<file path="config.mk">
export PLATFORM = asap7
export DESIGN_NAME = mem_arbiter
export DESIGN_NICKNAME = d
export VERILOG_FILES = /design/src/rtl/mem_arb_pkg.sv /design/src/rtl/mem_rr_pick.sv /design/src/rtl/mem_arbiter.sv
export SDC_FILE = /design/constraint.sdc
export NUM_CORES = 1
export LEC_CHECK = 0
export BUFFER_PORTS_ARGS = -buffer_cell BUFx4_ASAP7_75t_R
export CAP_MARGIN = 5
export CORE_MARGIN = 1
export CORE_UTILIZATION = 53
export CORNER = WC
export CTS_BUF_LIST = BUFx8_ASAP7_75t_R
export DETAILED_ROUTE_END_ITERATION = 8
export GPL_ROUTABILITY_DRIVEN = 0
export PLACE_DENSITY = 0.82
export SYNTH_ARGS = -nofsm -noshare
export SYNTH_HDL_FRONTEND = slang
export SYNTH_SLANG_ARGS = --single-unit
</file>
<file path="constraint.sdc">
# times in ps, capacitances in fF
create_clock -name clk -period 400 [get_ports clk]
set_input_delay 20 -clock clk [delete_from_list [all_inputs] [get_ports clk]]
set_output_delay 20 -clock clk [all_outputs]
set_load 1 [all_outputs]
</file>
<file path="src/rtl/mem_arb_pkg.sv">
// Shared constants for the two-port memory arbiter: FSM state encodings and
// default geometry/timeout values.
package mem_arb_pkg;

    localparam logic [1:0] IDLE = 2'd0;
    localparam logic [1:0] BUSY = 2'd1;
    localparam logic [1:0] DONE = 2'd2;

    localparam int DEF_WIDTH   = 8;
    localparam int DEF_DEPTH   = 16;
    localparam int DEF_TIMEOUT = 15;

endpackage

</file>
<file path="src/rtl/mem_rr_pick.sv">
// Combinational 2-way round-robin picker: on a tie the requester that was not
// served last wins.
module mem_rr_pick (
    input  logic valid0,
    input  logic valid1,
    input  logic last,
    output logic gnt_any,
    output logic gnt_id
);

    always_comb begin
        gnt_any = valid0 | valid1;
        gnt_id  = (valid0 && valid1) ? ~last : valid1;
    end

endmodule

</file>
<file path="src/rtl/mem_arbiter.sv">
// Round-robin arbiter sharing one valid/ready memory port between two
// requesters, with a saturating timeout that aborts a hung access.
//
//   state | meaning
//   IDLE  | arbitrate pending requests, latch the winner into m_*
//   BUSY  | memory request outstanding, timeout counter running
//   DONE  | ready/err pulse visible to the owner, no arbitration
module mem_arbiter
    import mem_arb_pkg::*;
#(
    parameter int WIDTH      = DEF_WIDTH,
    parameter int DEPTH      = DEF_DEPTH,
    parameter int ADDR_WIDTH = $clog2(DEPTH),
    parameter int TIMEOUT    = DEF_TIMEOUT
) (
    input  logic                  clk,
    input  logic                  res,
    input  logic                  valid0,
    input  logic                  valid1,
    input  logic                  wr_rd0,
    input  logic                  wr_rd1,
    input  logic [ADDR_WIDTH-1:0] addr0,
    input  logic [ADDR_WIDTH-1:0] addr1,
    input  logic [WIDTH-1:0]      wdata0,
    input  logic [WIDTH-1:0]      wdata1,
    output logic [WIDTH-1:0]      rdata0,
    output logic [WIDTH-1:0]      rdata1,
    output logic                  ready0,
    output logic                  ready1,
    output logic                  err0,
    output logic                  err1,
    output logic                  m_valid,
    output logic                  m_wr_rd,
    output logic [ADDR_WIDTH-1:0] m_addr,
    output logic [WIDTH-1:0]      m_wdata,
    input  logic [WIDTH-1:0]      m_rdata,
    input  logic                  m_ready,
    output logic                  busy
);

    localparam int             CW      = $clog2(TIMEOUT + 1);
    localparam logic [CW-1:0]  CNT_MAX = CW'(TIMEOUT);

    logic [1:0]            state_q, state_d;
    logic                  owner_q, owner_d;
    logic                  last_q, last_d;
    logic [CW-1:0]         cnt_q, cnt_d, cnt_inc;
    logic                  m_valid_q, m_valid_d;
    logic                  m_wr_rd_q, m_wr_rd_d;
    logic [ADDR_WIDTH-1:0] m_addr_q, m_addr_d;
    logic [WIDTH-1:0]      m_wdata_q, m_wdata_d;
    logic [WIDTH-1:0]      rdata0_q, rdata0_d, rdata1_q, rdata1_d;
    logic                  ready0_q, ready0_d, ready1_q, ready1_d;
    logic                  err0_q, err0_d, err1_q, err1_d;
    logic                  busy_q, busy_d;
    logic                  gnt_any, gnt_id;

    mem_rr_pick u_pick (
        .valid0  (valid0),
        .valid1  (valid1),
        .last    (last_q),
        .gnt_any (gnt_any),
        .gnt_id  (gnt_id)
    );

    // Saturating so a stuck count can never wrap back under the limit.
    assign cnt_inc = (cnt_q == CNT_MAX) ? cnt_q : cnt_q + CW'(1);

    always_ff @(posedge clk) begin
        if (res) begin
            state_q   <= IDLE;
            owner_q   <= 1'b0;
            last_q    <= 1'b1;
            cnt_q     <= '0;
            m_valid_q <= 1'b0;
            m_wr_rd_q <= 1'b0;
            m_addr_q  <= '0;
            m_wdata_q <= '0;
            rdata0_q  <= '0;
            rdata1_q  <= '0;
            ready0_q  <= 1'b0;
            ready1_q  <= 1'b0;
            err0_q    <= 1'b0;
            err1_q    <= 1'b0;
            busy_q    <= 1'b0;
        end else begin
            state_q   <= state_d;
            owner_q   <= owner_d;
            last_q    <= last_d;
            cnt_q     <= cnt_d;
            m_valid_q <= m_valid_d;
            m_wr_rd_q <= m_wr_rd_d;
            m_addr_q  <= m_addr_d;
            m_wdata_q <= m_wdata_d;
            rdata0_q  <= rdata0_d;
            rdata1_q  <= rdata1_d;
            ready0_q  <= ready0_d;
            ready1_q  <= ready1_d;
            err0_q    <= err0_d;
            err1_q    <= err1_d;
            busy_q    <= busy_d;
        end
    end

    always_comb begin
        state_d = state_q;
        case (state_q)
            IDLE:    if (gnt_any) state_d = BUSY;
            BUSY:    if (m_ready || cnt_inc == CNT_MAX) state_d = DONE;
            DONE:    state_d = IDLE;
            default: state_d = IDLE;
        endcase
    end

    always_comb begin
        owner_d   = owner_q;
        last_d    = last_q;
        cnt_d     = cnt_q;
        m_valid_d = m_valid_q;
        m_wr_rd_d = m_wr_rd_q;
        m_addr_d  = m_addr_q;
        m_wdata_d = m_wdata_q;
        rdata0_d  = rdata0_q;
        rdata1_d  = rdata1_q;
        ready0_d  = 1'b0;
        ready1_d  = 1'b0;
        err0_d    = 1'b0;
        err1_d    = 1'b0;
        busy_d    = (state_d != IDLE);
        case (state_q)
            IDLE: begin
                if (gnt_any) begin
                    owner_d   = gnt_id;
                    cnt_d     = '0;
                    m_valid_d = 1'b1;
                    m_wr_rd_d = gnt_id ? wr_rd1 : wr_rd0;
                    m_addr_d  = gnt_id ? addr1  : addr0;
                    m_wdata_d = gnt_id ? wdata1 : wdata0;
                end
            end
            BUSY: begin
                cnt_d = cnt_inc;
                if (m_ready) begin
                    m_valid_d = 1'b0;
                    last_d    = owner_q;
                    if (!m_wr_rd_q) begin
                        if (owner_q) rdata1_d = m_rdata;
                        else         rdata0_d = m_rdata;
                    end
                    if (owner_q) ready1_d = 1'b1;
                    else         ready0_d = 1'b1;
                end else if (cnt_inc == CNT_MAX) begin
                    m_valid_d = 1'b0;
                    last_d    = owner_q;
                    if (owner_q) begin
                        ready1_d = 1'b1;
                        err1_d   = 1'b1;
                    end else begin
                        ready0_d = 1'b1;
                        err0_d   = 1'b1;
                    end
                end
            end
            default: ;
        endcase
    end

    assign rdata0  = rdata0_q;
    assign rdata1  = rdata1_q;
    assign ready0  = ready0_q;
    assign ready1  = ready1_q;
    assign err0    = err0_q;
    assign err1    = err1_q;
    assign m_valid = m_valid_q;
    assign m_wr_rd = m_wr_rd_q;
    assign m_addr  = m_addr_q;
    assign m_wdata = m_wdata_q;
    assign busy    = busy_q;

endmodule
</file>
==> summary.txt, run 1 <==
status: finished, final reports clean
DP Wirelength: 412 µm
detailed-route DRC error count: 0
Die W: 9.68 µm
skew final: 3.37 ps
Slew Limit Fails: 0
DR iter-0 viols: 45
DRT Pass-1 Iters: 2
Critical Path RT: 449 ps
IO Count: 74
share of layout cells above drive strength 1: 52.7%
Routed WL per cell: 1.54 µm
setup TNS: 0 ps
Max-Cap Viols: 0
Netlist cell types: 24
busiest grt layer: M2
area delta synth->final: 22.0%
Hold WS: 2.75 ps
Leak: 547 nW
first-pass GRT wire length: 913 µm
Power Density: 6430 nW/µm²
core area: 57.6 µm²
antenna diode count: 0
M3 Usage GRT: 14.1%
grt total ovfl: 0
CTS Root Cell: BUFx8
Seq/Total Area, Yosys: 40.1%
Critical-path top delay cell: DFFHQNx1
clk sinks: 43
reg2reg path depth: 5
maximum clock insertion buffer count: 2
YS warnings: 1
CTS tree: built
Mapped Area: 31.2 µm²
Die Y: 9.68 µm
Fin. Hold Viols: 0
worst slew pin tran: 196 ps
num rows: 28
Avg Cell Area, Syn: 0.129 µm²
total nets after synthesis: 281
Critical Path Max Stage Delay: 107 ps
Hold Path Class: in2reg
largest delay contributor family on the critical path: flip-flops
RSZ-0062 raised after global routing: no
vias in the first global route: 2,080
part of the power in registers: 46.5%
Bufs and invs on worst path: 2
Worst IR Drop VDD: 0.00232 V
M2 usage: 15.3%
synthesized instance count: 242
fmax: 2830 MHz
final core occ: 66.2%
largest net degree at the start of global routing: 30
critical path class: reg2reg
Initial Utilization: 54.3%
Comb pwr share: 21.8%
Sw Ratio: 22.7%
filler instances: 319
Worst-Skew Late Latency: 67 ps
WP data arrival: 401 ps
nets: 336
P_sw: 0.0555 mW
Via density: 6.01
Worst Setup Start Kind: register
routed vias: 2,129
Final ANT Viol Nets: 0
Routed WL: 544 µm
#FFs+latches synth: 43
M4 usage: 5.59%
normalized max-slew margin: 38.7%
final setup fails: 0
crit path max fanout: 16
Worst setup EP type: register
PortBufs: 73
All-Layer GR Usage: 7.79%
Clock Pin Slew Worst Setup and Hold Paths: 24 ps
crit path time final: 353 ps
die area: 93.6 µm²
Clk pwr share: 31.7%
Hold Path Cell Cnt: 3
CP cell instances: INVx2 > OR5x1 > BUFx2 > NAND2x1 > OA211x2
Pint: 0.189 mW
period utilization: 88.2%
critical path depth: 5
htree depth: 2
cts bufs inserted: 5
[final cells by class]
type / count / area [µm²] / area share (%)
clock inverters: 1 / 0.0437 / 0.115
repair buffers: 79 / 7.96 / 20.9
inverters: 44 / 2.01 / 5.28
clock buffers: 7 / 1.22 / 3.21
well taps: 56 / 1.63 / 4.29
multi-input cells: 124 / 12.7 / 33.3
flip-flops and latches: 43 / 12.5 / 32.9
[power by group through the flow]
stage               Sequential, mW  Clock (mW)  Combinational [mW]
finish                       0.114      0.0777              0.0534
floorplan                    0.117           0              0.0387
global placement             0.117           0              0.0532
detailed placement           0.117           0              0.0534
global route                 0.114      0.0818              0.0562
CTS                          0.114      0.0785              0.0539
[logic make-up (layout without fill, tap and decap cells)]
group,count (synthesis),in the layout,share of synthesized area [%]
flip-flops,43,43,40.1
AND/OR/NAND/NOR,41,41,12.5
AO/OA/AOI/OAI,83,83,28.2
buffers and inverters,75,131,19.2
[layer usage]
metal  wire length (µm)  share of wire, %
M7                    0                 0
M6                    0                 0
M5                   30               5.5
M4                   76                14
M3                  237                44
M2                  199                37
[flip-flops by register name, indices dropped and copies added (netlist names)]
signal and cells:
m_valid 1, last_q 1, err0 1, m_addr 4, rdata1 8, err1 1
m_wdata 8, cnt_q 4, ready1 1, ready0 1, owner_q 1, rdata0 8
state_q 2, busy 1, m_wr_rd 1
[worst min-delay path, delay by kind of cell]
family	cells	cell delay, ps
buf+inv	2	56
compound gates	1	14
[timing repair]
item,CTS,global route
resized for setup,0,0
hold buffers,2,0
endpoints found under the hold margin,4,0
setup buffers,0,0
[cell usage after synthesis, drive strengths merged]
cell type  instances  area share, %
AND3               4            1.1
BUF               31             13
AOI21              1           0.37
INV               44            6.4
NOR2               2           0.56
NAND2             18            5.0
NOR3               2            1.0
OAI21              5            1.9
OA211             31             12
OR5                2           0.75
AND2               3           0.84
OR4                3           0.98
OA21              31             10
DFFHQN            43             40
AO21              15            4.2
OR2                1           0.28
AND4               3            1.0
OR3                3           0.84
[through the flow]
step	instances	total power, mW	instance area, µm²	worst slack, ps
2_1_floorplan	242	0.156	31.2	40.0
3_3_place_gp	344	0.170	36.7	51.3
3_5_place_dp	344	0.171	36.7	46.8
4_1_cts	354	0.246	38.1	48.0
5_1_grt	354	0.252	38.1	35.5
6_report	354	0.245	38.1	47.2
[worst paths after layout]
| check | endpoint | from | slack, ps |
|---|---|---|---|
| max | rdata1[6]$_SDFFE_PP0P_ | state_q[1]$_SDFF_PP0_ | 47 |
| min | busy$_SDFF_PP0_ | res | 3 |
| max reg2reg | rdata1[6]$_SDFFE_PP0P_ | state_q[1]$_SDFF_PP0_ | 47 |
| min reg2reg | err0$_SDFF_PP0_ | owner_q$_SDFFE_PP0P_ | 103 |
[layout by cell type (no fill, tap or decap)]
cell type	netlist	layout
AND2x2	3	3
AND3x1	4	4
AND4x1	2	2
AND4x2	1	1
AO21x1	15	15
AOI21x1	1	1
BUFx2	10	5
BUFx4	0	73
BUFx6f	18	1
BUFx8	0	7
DFFHQNx1	43	43
INVx1	40	41
INVx2	3	3
INVx4	1	1
NAND2x1	18	18
NOR2x1	2	2
NOR3x1	2	2
OA211x2	31	31
OA21x2	31	31
OAI21x1	5	5
OR2x2	1	1
OR3x1	3	3
OR4x1	3	3
OR5x1	2	2
Power figures use the tool's default switching activity.
==> inputs of run 2 (changes only) <==
--- a/config.mk
+++ b/config.mk
@@ -7,6 +7,7 @@
 export LEC_CHECK = 0
 export BUFFER_PORTS_ARGS = -buffer_cell BUFx4_ASAP7_75t_R
 export CAP_MARGIN = 5
+export CORE_ASPECT_RATIO = 1.2
 export CORE_MARGIN = 1
 export CORE_UTILIZATION = 53
 export CORNER = WC
==> run 2 against run 1 <==
Design area down 0.57%. Die area up 0.13%. Count of clock-buffer cells in the layout down 2. Critical path type unchanged.
==> summary.txt, run 2 (synthesis gave the netlist of run 1 again) <==
status: finished, final reports clean
Worst setup EP type: register
area delta synth->final: 21.3%
critical path class: reg2reg
skew final: 2.81 ps (-0.564 ps)
largest net degree at the start of global routing: 19 (-37%)
most frequent cells in the layout: BUFx4 (73), DFFHQNx1 (43), INVx1 (41)
normalized max-slew margin: 37.7% (-0.96 points)
post-CTS setup buffers: 0 (unchanged)
nets: 337 (+0.30%)
Slew Limit Fails: 0 (unchanged)
Hold WS: 3.37 ps (+0.618 ps)
Die W: 9.01 µm (-6.9%)
routed vias: 2,135 (+0.28%)
post-route setup slack: 47.8 ps (+0.621 ps)
Die Y: 10.4 µm (+7.6%)
RSZ-0062 raised after global routing: no
fmax: 2840 MHz (+0.18%)
Worst-Skew Late Latency: 67 ps (about the same)
core area: 56.4 µm² (-2.0%)
antenna diode count: 0 (unchanged)
Critical Path RT: 448 ps (about the same)
Worst Setup Start Kind: register
Final ANT Viol Nets: 0 (unchanged)
commonest non-fill, non-tap cell in the layout: BUFx4
vias in the first global route: 2,057 (-1.1%)
Max-Cap Viols: 0 (unchanged)
Initial Utilization: 55.3% (+1.1 points)
reg2reg path depth: 5 (unchanged)
DR iter-0 viols: 46 (+2.2%)
Routed WL per cell: 1.50 µm (-2.1%)
CTS resizes: 0 (unchanged)
die area: 93.7 µm² (+0.13%)
setup TNS: 0 ps (unchanged)
crit path time final: 352 ps (-0.621 ps)
Clock Pin Slew Worst Setup and Hold Paths: 22 ps (about the same)
Final Power: 0.230 mW (-5.9%)
CP cell instances: INVx2 > OR5x1 > BUFx2 > NAND2x1 > OA211x2
share of layout cells above drive strength 1: 52.5% (-0.16 points)
Via density: 5.98 (-0.56%)
largest delay contributor family on the critical path: flip-flops
placed cell count: 349 (+1.5%)
Power Density: 6080 nW/µm² (-5.4%)
period utilization: 88.0% (-0.16 points)
htree depth: 2 (unchanged)
detailed-route DRC error count: 0 (unchanged)
CTS tree: built
clk sinks: 43 (unchanged)
worst slew pin tran: 199 ps (+3.06 ps)
DP Wirelength: 408 µm (-1.0%)
Critical-path top delay cell: DFFHQNx1
crit path max fanout: 16 (unchanged)
fin cells: 357 (+0.85%)
worst slack, placed: 47.0 ps (+0.193 ps)
Fin. Hold Viols: 0 (unchanged)
Worst IR Drop VDD: 0.00205 V (-12%)
grt total ovfl: 0 (unchanged)
critical path depth: 5 (unchanged)
Hold Path Class: in2reg
first-pass GRT wire length: 897 µm (-1.8%)
Bufs and invs on worst path: 2 (unchanged)
IO Count: 74 (unchanged)
cts bufs inserted: 5 (unchanged)
PortBufs: 73 (unchanged)
DRT Pass-1 Iters: 3 (+1)
Critical Path Max Stage Delay: 108 ps (about the same)
All-Layer GR Usage: 7.36% (-0.43 points)
CTS Root Cell: BUFx8
WP data arrival: 400 ps (about the same)
num rows: 30 (+7.1%)
Routed WL: 537 µm (-1.3%)
Hold Path Cell Cnt: 3 (unchanged)
final setup fails: 0 (unchanged)
Leak: 539 nW (-1.3%)
maximum clock insertion buffer count: 2 (unchanged)
-- run 2: cell types whose count changed in the layout (fill, tap and decap cells not counted), sizes merged --
| cell | change |
|---|---|
| BUF | -1 |
-- run 2: repair_timing --
action	CTS	global route
endpoints found under the hold margin	3	0
setup endpoints to repair	0	0
hold buffers	2	0
-- run 2: layout make-up --
| cell class | count | area (µm²) |
|---|---|---|
| inverter | 44 | 2.01 |
| timing repair buffer | 80 | 7.98 |
| multi-input combinational | 124 | 12.7 |
| tap | 60 | 1.75 |
| clock buffer | 5 | 0.875 |
| clock inverter | 1 | 0.0437 |
| fill | 309 | 18.5 |
| sequential | 43 | 12.5 |
-- run 2: worst paths after layout --
check / startpoint / end / slack, ps
min reg2reg: owner_q$_SDFFE_PP0P_ / err0$_SDFF_PP0_ / 103
min: res / busy$_SDFF_PP0_ / 3
max reg2reg: state_q[1]$_SDFF_PP0_ / rdata1[5]$_SDFFE_PP0P_ / 48
max: state_q[1]$_SDFF_PP0_ / rdata1[5]$_SDFFE_PP0P_ / 48
-- run 2: worst reg2reg max path, stage delays in order (launching register included) --
cell	delay, ps
DFFHQNx1	108
INVx2	21
OR5x1	69
BUFx2	64
NAND2x1	30
OA211x2	42
-- run 2: where the power goes --
part / internal [mW] / leakage, nW / switching, mW
sequential: 0.110 / 116 / 0.00356
combinational: 0.0319 / 407 / 0.0209
clock: 0.0337 / 16.9 / 0.0295
-- run 2: layer usage --
metal / vias to the layer above / track usage [%] / wire (µm)
M5: 0 / 2.74 / 23
M1: 901 / - / -
M7: - / 0 / 0
M6: 0 / 0 / 0
M4: 29 / 5.81 / 80
M2: 1063 / 15.0 / 194
M3: 142 / 13.0 / 238
-- run 2: through the flow --
step                      util (%)  instance area (µm²)
after floorplan                  -                 31.2
after global placement        65.2                 36.8
after detailed placement      65.2                 36.8
after CTS                     67.1                 37.9
after global routing          67.1                 37.9
final                         67.1                 37.9
==> inputs of run 3 (changes only) <==
--- a/config.mk
+++ b/config.mk
@@ -14,7 +14,7 @@
 export CTS_BUF_LIST = BUFx8_ASAP7_75t_R
 export DETAILED_ROUTE_END_ITERATION = 8
 export GPL_ROUTABILITY_DRIVEN = 0
-export PLACE_DENSITY = 0.82
+export PLACE_DENSITY = 0.94
 export SYNTH_ARGS = -nofsm -noshare
 export SYNTH_HDL_FRONTEND = slang
 export SYNTH_SLANG_ARGS = --single-unit
==> run 3 against run 2 <==
Sequential power about the same. First-iteration DRC count down 6.5%. Sequential share of layout area down 0.27 points. Register-to-register slack about the same. Fmax down 0.41%. Count of clock-buffer cells in the layout up 2. Clock skew up 0.21 ps. Design area up 0.81%. Combinational power about the same.
==> summary.txt, run 3 (synthesis gave the netlist of run 1 again) <==
status: finished, final reports clean
most frequent cells in the layout: BUFx4 (73), DFFHQNx1 (43), INVx1 (41)
Final Power: 0.245 mW (+6.4%)
skew final: 3.02 ps (+0.211 ps)
CP cell instances: INVx2 > OR5x1 > BUFx2 > NAND2x1 > OA211x2
first-pass GRT wire length: 901 µm (+0.45%)
antenna diode count: 0 (unchanged)
Die Y: 10.4 µm (unchanged)
Worst setup EP type: register
Final ANT Viol Nets: 0 (unchanged)
Fin. Hold Viols: 0 (unchanged)
WP data arrival: 402 ps (+2 ps)
CTS Root Cell: BUFx8
DP Wirelength: 415 µm (+1.9%)
PortBufs: 73 (unchanged)
Worst Setup Start Kind: register
final core occ: 67.7% (+0.54 points)
routed vias: 2,151 (+0.75%)
DRT Pass-1 Iters: 4 (+1)
core area: 56.4 µm² (unchanged)
Hold Path Class: in2reg
nets: 336 (-0.30%)
Clk pwr share: 31.8% (+4.4 points)
normalized max-slew margin: 38.5% (+0.77 points)
Max-Cap Viols: 0 (unchanged)
Slew Limit Fails: 0 (unchanged)
Power Density: 6420 nW/µm² (+5.6%)
register area: 12.5 µm² (unchanged)
Worst-Skew Late Latency: 67 ps (about the same)
grt total ovfl: 0 (unchanged)
commonest non-fill, non-tap cell in the layout: BUFx4
fmax: 2830 MHz (-0.41%)
Via density: 6.01 (+0.47%)
vias in the first global route: 2,126 (+3.4%)
Pint: 0.189 mW (+7.4%)
RSZ-0062 raised after global routing: no
share of layout cells above drive strength 1: 52.7% (+0.16 points)
die area: 93.7 µm² (unchanged)
Multi-input gate area: 12.7 µm² (unchanged)
largest delay contributor family on the critical path: flip-flops
worst slew pin tran: 197 ps (-2.48 ps)
period utilization: 88.4% (+0.36 points)
setup TNS: 0 ps (unchanged)
critical path class: reg2reg
htree depth: 2 (unchanged)
num rows: 30 (unchanged)
IO Count: 74 (unchanged)
final setup fails: 0 (unchanged)
CTS tree: built
area delta synth->final: 22.3%
Hold WS: 2.33 ps (-1.03 ps)
Comb pwr share: 21.7% (-1.4 points)
crit path max fanout: 16 (unchanged)
Initial Utilization: 55.3% (unchanged)
filler instances: 299 (-3.2%)
Critical-path top delay cell: DFFHQNx1
placed cell count: 348 (-0.29%)
Bufs and invs on worst path: 2 (unchanged)
maximum clock insertion buffer count: 2 (unchanged)
Clock Pin Slew Worst Setup and Hold Paths: 23 ps (about the same)
Leak: 546 nW (+1.2%)
Sw Ratio: 22.8% (-0.67 points)
Die W: 9.01 µm (unchanged)
Worst IR Drop VDD: 0.00218 V (+6.3%)
All-Layer GR Usage: 7.42% (+0.059 points)
fin cells: 358 (+0.28%)
cts bufs inserted: 5 (unchanged)
DR iter-0 viols: 43 (-6.5%)
Routed WL per cell: 1.52 µm (+1.2%)
detailed-route DRC error count: 0 (unchanged)
P_sw: 0.0558 mW (+3.4%)
Critical Path Max Stage Delay: 109 ps (about the same)
Critical Path RT: 449 ps (about the same)
crit path time final: 354 ps (+1.46 ps)
clk sinks: 43 (unchanged)
largest net degree at the start of global routing: 30 (+11)
post-CTS setup buffers: 0 (unchanged)
part of the power in registers: 46.5% (-3.0 points)
Routed WL: 545 µm (+1.5%)
==> run 3: timing repair <==
item,in CTS,in global routing
hold buffers,2,0
endpoints found under the hold margin,4,0
resized for setup,0,0
==> run 3: cell type report <==
class                   instances  share of cell area, %
clock inverters                 1                  0.115
multi-input cells             124                   33.2
inverters                      44                   5.27
clock buffers                   7                   3.21
repair buffers                 79                   20.8
flip-flops and latches         43                   32.8
well taps                      60                   4.58
==> run 3: metal layers <==
metal	vias up	part of all wire (%)	global-route usage (%)	routed length, µm
M2	1090	35	14.2	190
M7	-	0	0	0
M1	901	-	-	-
M6	0	0	0	0
M3	129	45	13.9	245
M4	31	16	5.86	88
M5	0	3.9	2.78	21
==> run 3: worst paths after layout <==
| path | from | to | slack, ps | cells past startpoint |
|---|---|---|---|---|
| max | state_q[1]$_SDFF_PP0_ | rdata1[4]$_SDFFE_PP0P_ | 46 | 5 |
| min | res | busy$_SDFF_PP0_ | 2 | 3 |
| max reg2reg | state_q[1]$_SDFF_PP0_ | rdata1[4]$_SDFFE_PP0P_ | 46 | 5 |
| min reg2reg | owner_q$_SDFFE_PP0P_ | err0$_SDFF_PP0_ | 102 | 1 |
==> run 3: worst register-to-register path, stage by stage, from the launching register on <==
cell,delay (ps)
DFFHQNx1,109
INVx2,22
OR5x1,70
BUFx2,65
NAND2x1,29
OA211x2,42
==> run 3: power groups by stage <==
stage          Clock, mW  Sequential (mW)  Combinational, mW
2_1_floorplan          0            0.117             0.0387
3_3_place_gp           0            0.117             0.0528
3_5_place_dp           0            0.117             0.0531
4_1_cts           0.0792            0.114             0.0536
5_1_grt           0.0819            0.114             0.0559
6_report          0.0780            0.114             0.0533
==> run 3: through the flow <==
stage          setup WS, ps  cell area [µm²]
2_1_floorplan          40.0             31.2
3_3_place_gp           50.5             36.8
3_5_place_dp           45.4             36.8
4_1_cts                47.9             38.2
5_1_grt                35.3             38.2
6_report               46.4             38.2
